==> src/rtl/sdram_host_pkg.sv <==
// Shared types and constants for the SDRAM host-port arbiter.
package sdram_host_pkg;

  localparam int unsigned ADDR_WIDTH_DEF = 24;
  localparam int unsigned DATA_WIDTH_DEF = 16;

  typedef enum logic [1:0] {
    StIdle   = 2'd0,
    StIssue  = 2'd1,
    StBusy   = 2'd2,
    StRdWait = 2'd3
  } state_e;

  localparam logic P0 = 1'b0;
  localparam logic P1 = 1'b1;

endpackage

==> src/rtl/rr_arbiter2.sv <==
// Two-way round-robin grant with a registered pointer that flips away from the last winner.
module rr_arbiter2
  import sdram_host_pkg::*;
(
  input  logic       clk,
  input  logic       rst,
  input  logic [1:0] req_i,
  input  logic       advance_i,
  output logic       gnt_valid_o,
  output logic       gnt_idx_o
);

  logic ptr_q, ptr_d;

  // Grant selection: pointer breaks ties, a lone requester always wins.
  always_comb begin
    gnt_valid_o = |req_i;
    if (req_i[P0] && req_i[P1]) begin
      gnt_idx_o = ptr_q;
    end else if (req_i[P1]) begin
      gnt_idx_o = P1;
    end else begin
      gnt_idx_o = P0;
    end
    ptr_d = ptr_q;
    if (advance_i && gnt_valid_o) begin
      ptr_d = ~gnt_idx_o;
    end
  end

  // Pointer register; favours port 0 out of reset.
  always_ff @(posedge clk) begin
    if (rst) begin
      ptr_q <= P0;
    end else begin
      ptr_q <= ptr_d;
    end
  end

endmodule

==> src/rtl/sdram_host_arbiter.sv <==
// Serialises two requesters onto the single sdram_controller host port and routes read data back.
module sdram_host_arbiter
  import sdram_host_pkg::*;
#(
  parameter int unsigned ADDR_WIDTH = ADDR_WIDTH_DEF,
  parameter int unsigned DATA_WIDTH = DATA_WIDTH_DEF,
  parameter int unsigned TIMEOUT    = 15
) (
  input  logic                  clk,
  input  logic                  rst,
  input  logic                  p0_valid_i,
  input  logic                  p0_we_i,
  input  logic [ADDR_WIDTH-1:0] p0_addr_i,
  input  logic [DATA_WIDTH-1:0] p0_wdata_i,
  output logic                  p0_ready_o,
  output logic                  p0_rvalid_o,
  output logic [DATA_WIDTH-1:0] p0_rdata_o,
  input  logic                  p1_valid_i,
  input  logic                  p1_we_i,
  input  logic [ADDR_WIDTH-1:0] p1_addr_i,
  input  logic [DATA_WIDTH-1:0] p1_wdata_i,
  output logic                  p1_ready_o,
  output logic                  p1_rvalid_o,
  output logic [DATA_WIDTH-1:0] p1_rdata_o,
  output logic [ADDR_WIDTH-1:0] ctl_addr_o,
  output logic [DATA_WIDTH-1:0] ctl_wr_data_o,
  output logic                  ctl_wr_enable_o,
  output logic                  ctl_rd_enable_o,
  input  logic                  ctl_busy_i,
  input  logic                  ctl_rd_ready_i,
  input  logic [DATA_WIDTH-1:0] ctl_rd_data_i,
  output logic                  timeout_o
);

  localparam int unsigned CntW = $clog2(TIMEOUT + 1);

  state_e                          state_q, state_d;
  logic                            owner_q, owner_d;
  logic                            we_q, we_d;
  logic [ADDR_WIDTH-1:0]           addr_q, addr_d;
  logic [DATA_WIDTH-1:0]           wdata_q, wdata_d;
  logic [CntW-1:0]                 cnt_q, cnt_d;
  logic                            rd_done_q, rd_done_d;
  logic                            timeout_q, timeout_d;
  logic                            wr_en_q, wr_en_d;
  logic                            rd_en_q, rd_en_d;
  logic [1:0]                      ready_q, ready_d;
  logic [1:0]                      rvalid_q, rvalid_d;
  logic [1:0][DATA_WIDTH-1:0]      rdata_q, rdata_d;

  logic gnt_valid, gnt_idx, grant, rd_cap;

  assign grant = (state_q == StIdle) && !ctl_busy_i && gnt_valid;

  rr_arbiter2 u_rr (
    .clk         (clk),
    .rst         (rst),
    .req_i       ({p1_valid_i, p0_valid_i}),
    .advance_i   (grant),
    .gnt_valid_o (gnt_valid),
    .gnt_idx_o   (gnt_idx)
  );

  // Next-state, command latching and read-data routing.
  always_comb begin
    state_d   = state_q;
    owner_d   = owner_q;
    we_d      = we_q;
    addr_d    = addr_q;
    wdata_d   = wdata_q;
    cnt_d     = cnt_q;
    rd_done_d = rd_done_q;
    timeout_d = timeout_q;
    rdata_d   = rdata_q;
    wr_en_d   = 1'b0;
    rd_en_d   = 1'b0;
    ready_d   = 2'b00;
    rvalid_d  = 2'b00;

    // Only the first rd_ready of an outstanding read is taken.
    rd_cap = (state_q != StIdle) && !we_q && !rd_done_q && ctl_rd_ready_i;
    if (rd_cap) begin
      rdata_d[owner_q]  = ctl_rd_data_i;
      rvalid_d[owner_q] = 1'b1;
      rd_done_d         = 1'b1;
    end

    unique case (state_q)
      StIdle: begin
        if (grant) begin
          owner_d          = gnt_idx;
          we_d             = gnt_idx ? p1_we_i : p0_we_i;
          addr_d           = gnt_idx ? p1_addr_i : p0_addr_i;
          wdata_d          = gnt_idx ? p1_wdata_i : p0_wdata_i;
          wr_en_d          = we_d;
          rd_en_d          = !we_d;
          ready_d[gnt_idx] = 1'b1;
          cnt_d            = '0;
          rd_done_d        = 1'b0;
          state_d          = StIssue;
        end
      end
      StIssue: begin
        if (ctl_busy_i) begin
          state_d = StBusy;
        end else if (cnt_q == CntW'(TIMEOUT - 1)) begin
          timeout_d = 1'b1;
          state_d   = StIdle;
        end else begin
          cnt_d = cnt_q + 1'b1;
        end
      end
      StBusy: begin
        if (!ctl_busy_i) begin
          state_d = (we_q || rd_done_q || rd_cap) ? StIdle : StRdWait;
        end
      end
      StRdWait: begin
        if (ctl_rd_ready_i) begin
          state_d = StIdle;
        end
      end
      default: state_d = StIdle;
    endcase
  end

  // State and output registers; everything clears on rst.
  always_ff @(posedge clk) begin
    if (rst) begin
      state_q   <= StIdle;
      owner_q   <= P0;
      we_q      <= 1'b0;
      addr_q    <= '0;
      wdata_q   <= '0;
      cnt_q     <= '0;
      rd_done_q <= 1'b0;
      timeout_q <= 1'b0;
      wr_en_q   <= 1'b0;
      rd_en_q   <= 1'b0;
      ready_q   <= 2'b00;
      rvalid_q  <= 2'b00;
      rdata_q   <= '0;
    end else begin
      state_q   <= state_d;
      owner_q   <= owner_d;
      we_q      <= we_d;
      addr_q    <= addr_d;
      wdata_q   <= wdata_d;
      cnt_q     <= cnt_d;
      rd_done_q <= rd_done_d;
      timeout_q <= timeout_d;
      wr_en_q   <= wr_en_d;
      rd_en_q   <= rd_en_d;
      ready_q   <= ready_d;
      rvalid_q  <= rvalid_d;
      rdata_q   <= rdata_d;
    end
  end

  assign p0_ready_o      = ready_q[P0];
  assign p1_ready_o      = ready_q[P1];
  assign p0_rvalid_o     = rvalid_q[P0];
  assign p1_rvalid_o     = rvalid_q[P1];
  assign p0_rdata_o      = rdata_q[P0];
  assign p1_rdata_o      = rdata_q[P1];
  assign ctl_addr_o      = addr_q;
  assign ctl_wr_data_o   = wdata_q;
  assign ctl_wr_enable_o = wr_en_q;
  assign ctl_rd_enable_o = rd_en_q;
  assign timeout_o       = timeout_q;

endmodule
==> config.mk <==
export PLATFORM = asap7
export DESIGN_NAME = sdram_host_arbiter
export DESIGN_NICKNAME = d
export VERILOG_FILES = /design/src/rtl/sdram_host_pkg.sv /design/src/rtl/rr_arbiter2.sv /design/src/rtl/sdram_host_arbiter.sv
export SDC_FILE = /design/constraint.sdc
export NUM_CORES = 1
export LEC_CHECK = 0
export BUFFER_PORTS_ARGS = -buffer_cell BUFx3_ASAP7_75t_R
export CAP_MARGIN = 10
export CORE_UTILIZATION = 50
export CORNER = TC
export DETAILED_ROUTE_END_ITERATION = 8
export GPL_ROUTABILITY_DRIVEN = 0
export PLACE_DENSITY_LB_ADDON = 0.05
export SLEW_MARGIN = 10
export SYNTH_ARGS = -nofsm -noshare
export SYNTH_HDL_FRONTEND = slang
export SYNTH_HIERARCHICAL = 1
export SYNTH_MINIMUM_KEEP_SIZE = 0
export SYNTH_SLANG_ARGS = --single-unit
==> constraint.sdc <==
# times in ps, capacitances in fF
create_clock -name clk -period 386 [get_ports clk]
set_input_delay 38.6 -clock clk [delete_from_list [all_inputs] [get_ports clk]]
set_output_delay 38.6 -clock clk [all_outputs]
set_load 1 [all_outputs]
==> impl_results.rst, run 1 <==
.. list-table::
   :header-rows: 1

   * - Metric
     - Value
   * - Max-slew violation total from the final report
     - 0
   * - Yosys top cell by area
     - DFFHQNx1_ASAP7_75t_R
   * - Portion of synthesized cell area occupied by the leading cell type
     - 0.425
   * - Worst rel slew slack
     - 0.575
   * - Combinational fraction of design power
     - 0.258
   * - Critical Path RT
     - 447 ps
   * - Fraction of the cycle the final worst path needs
     - 0.781
   * - Die outline height
     - ~13 um
   * - CTS resizes
     - 0
   * - Quantity of I/O buffers inserted on ports
     - 182
   * - Post-CTS setup repair buffer count
     - 0
   * - Kind of launch point of the worst setup path
     - flop
   * - Final setup slack of the worst path
     - 84.6 ps
   * - Global-route wire length before repair
     - 2140 um
   * - Worst reg2reg path depth
     - 5
   * - Most frequently used flop master after synthesis
     - DFFHQNx1_ASAP7_75t_R
   * - Count of cells along the worst hold path
     - 3
   * - Slowest Stage Delay on Critical Path
     - 78 ps
   * - Top fanout value on the critical path
     - 37
   * - Element type at the critical path end
     - flop
   * - Worst min-delay path category
     - input pin to flop
   * - Syn Nets
     - 598
   * - Post-synthesis sequential area ratio
     - 0.425
   * - Vias in the first global route
     - 4729
   * - Fraction of final layout cells with drive strength greater than 1
     - 0.530
   * - Number of warnings issued by yosys
     - 33
   * - PD cells
     - 7950 nW/um^2
   * - Most common cell in the netlist
     - INVx1_ASAP7_75t_R
   * - Setup repair after global routing missed its margin
     - false
   * - Cell chosen for the clock root
     - BUFx4_ASAP7_75t_R
   * - Count of H-tree levels built during CTS
     - 3
   * - WL final
     - 1350 um
   * - Clock tree buffer depth
     - 2
   * - Aggregate global routing overflow
     - 0
   * - Final setup skew
     - around 5.4 ps
   * - Hold Violations, Final
     - 0
   * - Count of nets after finishing
     - between 700 and 800
   * - Ranking of synthesized cells by area
     - DFFHQNx1_ASAP7_75t_R, OA211x2_ASAP7_75t_R, AO21x1_ASAP7_75t_R
   * - Clock-pin slew on the worst setup and hold paths
     - about 29 ps
   * - Reg-to-reg setup timing slack
     - ~85 ps
   * - Number of nets with antenna violations after routing
     - 0
   * - Number of library cell types mapped by synthesis
     - 30
   * - Die width
     - between 10 and 15 um
   * - Initial core utilization
     - 0.514
   * - Endpoint with the worst hold slack
     - u_rr/ptr_q$_SDFFE_PP0P_
   * - DRC errors left
     - 0
   * - Data arrival at the endpoint of the critical path
     - 362 ps
   * - Initial drt markers
     - between 100 and 150
   * - Largest net degree at the start of global routing
     - 48
   * - Sum Neg Setup Slack
     - 0 ps
   * - Average wire per cell in the routed design
     - about 1.8 um
   * - Die area
     - 170 um^2
   * - Shortest period the worst path allows
     - around 300 ps
   * - Share of flip-flops with an asynchronous set or reset after synthesis
     - 0
   * - Net Sw Power
     - 0.177 mW
   * - Highest clock rate
     - 3.32 GHz
   * - Clock buffer count from CTS
     - 9
   * - Transition time of the tightest slew-check pin
     - 136 ps
   * - Static leakage
     - just under 80 nW
   * - Vias after detailed routing
     - 4918
   * - Result of the run
     - finished, final reports clean
   * - Startpoint of the worst register-to-register path
     - state_q[0]$_SDFFE_PP0P_
   * - Switching Share
     - 0.281
   * - Number of synthesized register bits
     - between 80 and 90
   * - Share of total power in the clock network
     - 0.245
   * - Placement Rows
     - 40
   * - Number of placed I/O pins
     - 183
   * - Synthesized area divided by synthesized cell count
     - 0.124 um^2
   * - Total global-route track usage
     - 0.0984
   * - # diodes
     - 0
   * - Worst-path cell chain
     - NAND2x1 -> AND4x1 -> BUFx3 -> NAND2x2 -> OA211x2
   * - Worst hold path startpoint
     - p0_valid_i
   * - Crit Path Class
     - flop to flop
   * - Commonest cells in the netlist
     - INVx1_ASAP7_75t_R, DFFHQNx1_ASAP7_75t_R, AO21x1_ASAP7_75t_R
   * - CTS tree
     - built
   * - P&R area growth vs syn
     - 29.9%
   * - Detail Placement HPWL
     - 1020 um
   * - Part of the power in registers
     - 0.497
   * - Clock latency on the worst-skew pair
     - approximately 66 ps
   * - Floorplan Core Area
     - 119 um^2
   * - First-pass DRT Iterations
     - 2
   * - Internal portion of total power
     - between 0.4 and 0.5 mW
   * - Worst slack at placement
     - 98.7 ps
   * - Clock sinks
     - a little under 90
   * - Destination of the worst register-to-register timing path
     - p0_rdata_o[1]$_SDFFE_PP0P_
   * - Count of final setup violators
     - 0
   * - Critical-path cell with the highest stage delay
     - DFFHQNx1_ASAP7_75t_R
   * - MaxCap Viol Count
     - 0
   * - VDD IR max
     - 5.30 mV
   * - Total standard cell area after synthesis
     - 61.1 um^2
   * - Number of instances in the synthesized netlist
     - 494
   * - Average vias per placed instance
     - around 6.4
[worst max-delay path: cells and delay by family, from the launching register on]
family	cells	cell delay, ps
AO/OA/AOI/OAI	1	46
AND/OR/NAND/NOR	3	107
buffers and inverters	1	49
flip-flops	1	78
[final cells by class]
type / count / area (um^2)
clock inverter: 5 / 0.481
clock buffer: 11 / 1.11
fill: 690 / 39.6
inverter: 96 / 4.27
tap: 80 / 2.33
sequential: 89 / 26.0
timing repair buffer: 209 / 18.2
multi-input combinational: 275 / 27.1
[registers in the layout (all words and copies together), names as in the netlist]
name	count
cnt_q	4
ctl_addr_o	24
ctl_rd_enable_o	1
ctl_wr_data_o	16
ctl_wr_enable_o	1
owner_q	1
p0_rdata_o	16
p1_rdata_o	16
rd_done_q	1
ready_q	2
rvalid_q	2
state_q	2
timeout_o	1
u_rr/ptr_q	1
we_q	1
[cell families (layout without fill, tap and decap cells)]
logic type | count (synthesis) | count (layout) | share of synthesized area
buf+inv | 130 | 321 | 0.132
simple gates | 111 | 111 | 0.164
compound gates | 163 | 163 | 0.276
xor+xnor | 1 | 1 | 0.00262
flops | 89 | 89 | 0.425
[cell usage in the layout (no fill, tap or decap), types with 5 or more instances in the layout]
cell type / netlist / layout
AND3x1_ASAP7_75t_R: 5 / 5
DFFHQNx1_ASAP7_75t_R: 89 / 89
OA21x2_ASAP7_75t_R: 5 / 5
BUFx2_ASAP7_75t_R: 19 / 21
BUFx4_ASAP7_75t_R: 0 / 9
OA211x2_ASAP7_75t_R: 73 / 73
BUFx3_ASAP7_75t_R: 4 / 186
NAND2x1_ASAP7_75t_R: 42 / 42
AND2x2_ASAP7_75t_R: 46 / 46
INVx1_ASAP7_75t_R: 93 / 92
AO21x1_ASAP7_75t_R: 77 / 77
[routing by layer]
layer	global-route usage	wire (um)	up-vias
M1	-	-	1990
M2	0.214	510	2489
M3	0.181	584	334
M4	0.0469	167	105
M5	0.0445	89	0
M6	0	0	0
M7	0	0	-
[metrics by stage]
step                utilization  hold slack [ps]  instance area [um^2]  std cells  total power [mW]
global route              0.667             3.51                  79.4        765             0.652
floorplan                     -             34.3                  61.1        494             0.434
global placement          0.642             60.2                  76.3        729             0.483
finish                    0.667             9.23                  79.4        765             0.631
detailed placement        0.642             60.4                  76.3        729             0.485
CTS                       0.664           0.0133                  79.0        760             0.634
[timing repair]
item,4_1_cts,5_1_grt
endpoints found under the hold margin,26,9
hold buffers,15,5
endpoints found under the setup margin,0,0
[power by group through the flow]
stage	registers, mW	clock network, mW	logic (mW)
after global routing	0.315	0.165	0.172
after global placement	0.325	0	0.158
after CTS	0.314	0.157	0.163
final	0.314	0.155	0.163
after detailed placement	0.325	0	0.160
after floorplan	0.324	0	0.110
[worst max-delay path by stage]
stage                                 start                    endpoint  slack (ps)  cells past startpoint
floorplan           state_q[0]$_SDFFE_PP0P_  p0_rdata_o[3]$_SDFFE_PP0P_         147                      6
global placement    state_q[0]$_SDFFE_PP0P_  p1_rdata_o[8]$_SDFFE_PP0P_         103                      5
global route        state_q[0]$_SDFFE_PP0P_  p1_rdata_o[1]$_SDFFE_PP0P_          75                      5
CTS                 state_q[0]$_SDFFE_PP0P_  p1_rdata_o[1]$_SDFFE_PP0P_          93                      5
detailed placement  state_q[0]$_SDFFE_PP0P_  p1_rdata_o[9]$_SDFFE_PP0P_          99                      5
finish              state_q[0]$_SDFFE_PP0P_  p0_rdata_o[1]$_SDFFE_PP0P_          85                      5
Note: power is estimated with default switching activity, not from simulation.
==> run 2, diff against run 1 <==
==> constraint.sdc (replaced) <==
# times in ps, capacitances in fF
create_clock -name clk -period 310 [get_ports clk]
set_input_delay 31 -clock clk [delete_from_list [all_inputs] [get_ports clk]]
set_output_delay 31 -clock clk [all_outputs]
set_load 1 [all_outputs]
==> run 2 against run 1 <==
  * Via count down 1.2%
  * Die area unchanged
  * Worst setup slack worse by 55 ps
  * Core utilization up 0.66 points
  * Sequential power up 24%
  * Non-clock buffer count up 4
  * Global-route usage up 0.092 points
  * Count of clock-buffer cells in the layout up 2
  * Final area up 0.99%
  * Register-to-register slack worse by 55 ps
  * First-iteration DRC count down 7.4%
  * Largest cell class unchanged
  * Largest power group unchanged
  * Highest routed layer unchanged
==> impl_results.rst, run 2 (synthesis results as in run 1) <==
.. list-table::
   :header-rows: 1

   * - Metric
     - Value
   * - Result of the run
     - finished, final reports clean
   * - P&R area growth vs syn
     - 31.2%
   * - Average vias per placed instance
     - 6.32
   * - Clock buffer count from CTS
     - 9
   * - Count of fill cells added during filler insertion
     - 647
   * - First-pass DRT Iterations
     - 4
   * - Vias after detailed routing
     - 4859
   * - Worst slack at placement
     - 41.0 ps
   * - Number of standard cells in the layout, taps in and fillers out
     - roughly 770
   * - PD cells
     - about 10000 nW/um^2
   * - Most Frequent Cell on Critical Path
     - NAND2x1_ASAP7_75t_R
   * - VDD IR max
     - 7.24 mV
   * - Final instance area
     - between 80 and 90 um^2
   * - Buf/Inv on CP
     - 1
   * - Count of nets after finishing
     - between 700 and 800
   * - Cell chosen for the clock root
     - BUFx4_ASAP7_75t_R
   * - WL final
     - ~1400 um
   * - CTS resizes
     - 0
   * - Initial drt markers
     - ~130
   * - # diodes
     - 0
   * - Aggregate global routing overflow
     - 0
   * - Top fanout value on the critical path
     - 61
   * - Post-CTS setup repair buffer count
     - 0
   * - Critical Path RT
     - 362 ps
   * - Setup repair after global routing missed its margin
     - false
   * - Count of final setup violators
     - 0
   * - Crit Path Class
     - flop to flop
   * - Final setup slack of the worst path
     - 29.5 ps
   * - CP top delay family
     - simple AND/OR/NAND/NOR gates
   * - Clock latency on the worst-skew pair
     - 65 ps
   * - Vias in the first global route
     - 4720
   * - Transition time of the tightest slew-check pin
     - roughly 110 ps
   * - Cell area after placement
     - 76.4 um^2
   * - Number of placed I/O pins
     - 183
   * - Floorplan Core Area
     - 119 um^2
   * - Max-slew violation total from the final report
     - 0
   * - Fraction of final layout cells with drive strength greater than 1
     - 0.533
   * - Number of nets with antenna violations after routing
     - 0
   * - Worst-path cell chain
     - NAND2x1 -> OR3x2 -> BUFx6f -> NAND2x1 -> OA211x2
   * - Area taken by flip-flops and latches
     - 26.0 um^2
   * - Clock-pin slew on the worst setup and hold paths
     - around 27 ps
   * - Hold Violations, Final
     - 0
   * - Worst min-delay path category
     - input pin to flop
   * - Die area
     - approximately 170 um^2
   * - Largest register FFs
     - 24
   * - Worst rel slew slack
     - 0.645
   * - Largest net degree at the start of global routing
     - between 60 and 70
   * - Routed M2 length
     - approximately 530 um
   * - CTS tree
     - built
   * - Final setup skew
     - between 4 and 5 ps
   * - Total global-route track usage
     - 0.0993
   * - Data arrival at the endpoint of the critical path
     - ~330 ps
   * - Quantity of I/O buffers inserted on ports
     - between 150 and 200
   * - Initial core utilization
     - 0.514
   * - Static leakage
     - around 80 nW
   * - DRC errors left
     - 0
   * - Clock sinks
     - between 80 and 90
   * - M3 Routed Length
     - 588 um
   * - Kind of launch point of the worst setup path
     - flop
   * - Average wire per cell in the routed design
     - 1.78 um
   * - Critical-path cell with the highest stage delay
     - DFFHQNx1_ASAP7_75t_R
   * - Total length of routed M4 wires
     - 154 um
   * - MaxCap Viol Count
     - 0
   * - Commonest cells after routing, fill and taps aside
     - BUFx3_ASAP7_75t_R, INVx1_ASAP7_75t_R, DFFHQNx1_ASAP7_75t_R
   * - Count of placed standard cells including taps
     - 731
   * - Element type at the critical path end
     - flop
   * - Total power of the final layout
     - 0.830 mW
   * - Global-route wire length before repair
     - 2160 um
   * - Detail Placement HPWL
     - 1020 um
   * - Die outline height
     - 13.1 um
   * - Area occupied by multi-input gates
     - 27.1 um^2
   * - Commonest non-fill, non-tap cell in the layout
     - BUFx3_ASAP7_75t_R
   * - Fraction of the cycle the final worst path needs
     - 0.905
   * - Placement Rows
     - 40
   * - Slowest Stage Delay on Critical Path
     - approximately 79 ps
   * - Shortest period the worst path allows
     - approximately 280 ps
   * - Highest clock rate
     - 3.56 GHz
   * - Clock tree buffer depth
     - 2
   * - Count of H-tree levels built during CTS
     - 3
   * - Die width
     - 13.1 um
   * - Sum Neg Setup Slack
     - 0 ps
[run 2: metrics by stage]
| stage | hold WS [ps] | utilization |
|---|---|---|
| 2_1_floorplan | 26.7 | - |
| 3_3_place_gp | 53.5 | 0.643 |
| 3_5_place_dp | 53.0 | 0.643 |
| 4_1_cts | 2.28 | 0.673 |
| 5_1_grt | 1.44 | 0.674 |
| 6_report | 4.99 | 0.674 |
[run 2: layer usage]
layer	part of all wire	track usage	up-vias
M7	0	0	-
M6	0	0	0
M5	0.069	0.0457	0
M4	0.11	0.0400	112
M3	0.43	0.184	313
M2	0.39	0.220	2436
M1	-	-	1998
[run 2: timing repair]
action,CTS,global route
setup endpoints to repair,0,0
hold endpoints to repair,37,1
hold buffers,21,1
[run 2: worst paths after layout]
| check | start | endpoint | slack, ps | depth (start not counted) |
|---|---|---|---|---|
| worst max-delay path | state_q[0]$_SDFFE_PP0P_ | ctl_addr_o[8]$_SDFFE_PP0P_ | 29 | 5 |
| worst min-delay path | rst | u_rr/ptr_q$_SDFFE_PP0P_ | 5 | 4 |
| worst max register to register | state_q[0]$_SDFFE_PP0P_ | ctl_addr_o[8]$_SDFFE_PP0P_ | 29 | 5 |
| worst min register to register | timeout_o$_SDFFE_PP0P_ | timeout_o$_SDFFE_PP0P_ | 67 | 2 |
[run 2: report_power, final]
part / leakage, nW / internal (mW) / switching, mW / total (mW)
Combinational: 57.3 / 0.120 / 0.0840 / 0.204
Clock: 2.78 / 0.116 / 0.120 / 0.236
Sequential: 19.8 / 0.375 / 0.0155 / 0.390
[run 2: worst min-delay path: cells and delay by family]
family | cells | cell delay [ps]
AO/OA/AOI/OAI | 1 | 15
buffers and inverters | 3 | 41
[run 2: layout make-up]
class                           instances  area share
Inverter                               96      0.0533
Clock buffer                           13      0.0224
Tap cell                               80      0.0291
Clock inverter                          3     0.00400
Sequential cell                        89       0.324
Timing Repair Buffer                  213       0.230
Multi-Input combinational cell        275       0.338
==> run 3, diff against run 2 <==
--- a/config.mk
+++ b/config.mk
@@ -7,7 +7,7 @@
 export LEC_CHECK = 0
 export BUFFER_PORTS_ARGS = -buffer_cell BUFx3_ASAP7_75t_R
 export CAP_MARGIN = 10
-export CORE_UTILIZATION = 50
+export CORE_UTILIZATION = 46
 export CORNER = TC
 export DETAILED_ROUTE_END_ITERATION = 8
 export GPL_ROUTABILITY_DRIVEN = 0
==> constraint.sdc (replaced) <==
# times in ps, capacitances in fF
create_clock -name clk -period 225 [get_ports clk]
set_input_delay 22.5 -clock clk [delete_from_list [all_inputs] [get_ports clk]]
set_output_delay 22.5 -clock clk [all_outputs]
set_load 1 [all_outputs]
==> run 3 against run 2 <==
  * The run now ends with setup timing unresolved
  * Global-route usage shrank 0.20 points
  * Count of clock-buffer cells in the layout is 3 lower
  * Critical path type unchanged
  * Critical endpoint is now ctl_wr_data_o[12]$_SDFFE_PP0P_
  * Sequential cell count unchanged
==> impl_results.rst, run 3 (synthesis results as in run 1) <==
.. list-table::
   :header-rows: 1

   * - Metric
     - Value
   * - Clock-pin slew on the worst setup and hold paths
     - 29 ps
   * - Final setup skew
     - 5.97 ps
   * - Largest net degree at the start of global routing
     - 42
   * - Worst hold path startpoint
     - ctl_busy_i
   * - Clock buffer count from CTS
     - 9
   * - DRC errors left
     - 0
   * - Count of nets after finishing
     - 873
   * - Commonest cells after routing, fill and taps aside
     - BUFx3_ASAP7_75t_R, INVx1_ASAP7_75t_R, DFFHQNx1_ASAP7_75t_R
   * - Aggregate global routing overflow
     - 0
   * - Vias in the first global route
     - 5140
   * - Average wire per cell in the routed design
     - about 1.7 um
   * - End-of-flow core utilization
     - 0.701
   * - Top fanout value on the critical path
     - 10
   * - P&R area growth vs syn
     - 48.9%
   * - Floorplan Core Area
     - 130 um^2
   * - Setup repair after global routing missed its margin
     - true
   * - Total global-route track usage
     - 0.0973
   * - Violated checks
     - setup timing
   * - Worst min-delay path category
     - input pin to flop
   * - Largest register FFs
     - 24
   * - Fraction of the cycle the final worst path needs
     - 1.06
   * - Result of the run
     - finished, violations left
   * - Count of H-tree levels built during CTS
     - 3
   * - Clock sinks
     - 89
   * - Total power of the final layout
     - approximately 1.2 mW
   * - Clock latency on the worst-skew pair
     - 68 ps
   * - Number of standard cells in the layout, taps in and fillers out
     - 858
   * - Cell chosen for the clock root
     - BUFx4_ASAP7_75t_R
   * - Final setup slack of the worst path
     - -13.3 ps
   * - Element type at the critical path end
     - flop
   * - Die area
     - 183 um^2
   * - VDD IR max
     - 4.93 mV
   * - Count of placed standard cells including taps
     - 741
   * - PD cells
     - 13300 nW/um^2
   * - Part of the power in registers
     - 0.445
   * - Worst-path cell chain
     - NAND2x1 -> OR3x2 -> BUFx6f -> BUFx10 -> NAND2x1 -> OA211x2
   * - Switching Share
     - 0.281
   * - Clock tree buffer depth
     - 2
   * - Max-slew violation total from the final report
     - 0
   * - Global-route wire length before repair
     - about 2300 um
   * - Shortest period the worst path allows
     - 238 ps
   * - Static leakage
     - 94.6 nW
   * - Number of placed I/O pins
     - roughly 180
   * - Startpoint of the worst register-to-register path
     - state_q[1]$_SDFFE_PP0P_
   * - Fraction of final layout cells with drive strength greater than 1
     - 0.599
   * - WL final
     - 1470 um
   * - Placement Rows
     - 42
   * - Share of total power in the clock network
     - 0.263
   * - Slowest Stage Delay on Critical Path
     - 69 ps
   * - Initial drt markers
     - 67
   * - Die width
     - 13.5 um
   * - MaxCap Viol Count
     - 0
   * - Most Frequent Cell on Critical Path
     - NAND2x1_ASAP7_75t_R
   * - Commonest non-fill, non-tap cell in the layout
     - BUFx3_ASAP7_75t_R
   * - Quantity of I/O buffers inserted on ports
     - 182
   * - Worst setup path startpoint
     - state_q[1]$_SDFFE_PP0P_
   * - Die outline height
     - ~14 um
   * - Combinational fraction of design power
     - 0.292
   * - Initial core utilization
     - 0.471
   * - Highest clock rate
     - between 4 and 5 GHz
   * - Internal portion of total power
     - 0.870 mW
   * - Hold Violations, Final
     - 0
   * - Worst rel slew slack
     - 0.731
   * - Data arrival at the endpoint of the critical path
     - 292 ps
   * - # diodes
     - 0
   * - Number of nets with antenna violations after routing
     - 0
   * - CTS tree
     - built
   * - Average vias per placed instance
     - 6.26
   * - Detail Placement HPWL
     - 1020 um
   * - Count of final setup violators
     - 78
   * - Vias after detailed routing
     - 5375
   * - Kind of launch point of the worst setup path
     - flop
   * - First-pass DRT Iterations
     - 4
   * - Crit Path Class
     - flop to flop
   * - Net Sw Power
     - 0.340 mW
   * - Critical-path cell with the highest stage delay
     - DFFHQNx1_ASAP7_75t_R
   * - Transition time of the tightest slew-check pin
     - 86.1 ps
   * - Critical Path RT
     - about 280 ps
run 3: changes by cell type in the layout (fill, tap and decap cells not counted), sizes merged:
cell / delta
NAND2: +2
CKINVDC: +3
BUF: +80
run 3: cell type report:
cell class	instances	area, um^2
Timing Repair Buffer	296	27.7
Tap cell	84	2.45
Inverter	96	4.33
Multi-Input combinational cell	277	27.9
Fill cell	681	38.8
Clock inverter	6	1.28
Clock buffer	10	1.36
Sequential cell	89	26.0
run 3: final timing paths:
check | to | slack [ps] | cells after the start
setup reg to reg | ctl_wr_data_o[12]$_SDFFE_PP0P_ | -13 | 6
hold reg to reg | timeout_o$_SDFFE_PP0P_ | 68 | 2
setup / recovery | ctl_wr_data_o[12]$_SDFFE_PP0P_ | -13 | 6
hold / removal | state_q[1]$_SDFFE_PP0P_ | 3 | 4
run 3: timing repair:
item	CTS	global route
resized for setup	33	29
pin swaps	23	16
hold endpoints to repair	68	17
cloned	9	6
setup buffers	4	5
hold buffers	65	13
endpoints found under the setup margin	76	80
run 3: metal layers:
metal  track usage  wire length [um]
M3           0.190               682
M7               0                 0
M6               0                 0
M5          0.0466                95
M2           0.194               510
M4          0.0481               186
run 3: worst max-delay path: cells and delay by family, from the launching register on:
family | cells | cell delay, ps
DFF | 1 | 69
and+or+nand+nor | 3 | 73
buffers and inverters | 2 | 55
AOI/OAI and AO/OA | 1 | 27
run 3: power by group through the flow:
stage	clock network [mW]	registers, mW	logic [mW]
2_1_floorplan	0	0.556	0.189
3_3_place_gp	0	0.557	0.278
3_5_place_dp	0	0.557	0.280
4_1_cts	0.323	0.537	0.327
5_1_grt	0.336	0.540	0.370
6_report	0.318	0.538	0.354
run 3: per-stage QoR:
step,setup slack (ps),hold WS [ps],cell area [um^2],TNS (ps)
after floorplan,-10.1,18.2,61.2,-657
after global placement,-16.4,43.7,77.4,-1081
after detailed placement,-19.4,43.8,77.4,-1230
after CTS,-11.1,0.141,87.4,-499
after global routing,-20.2,0.332,91.0,-1268
final,-13.3,3.18,91.0,-769
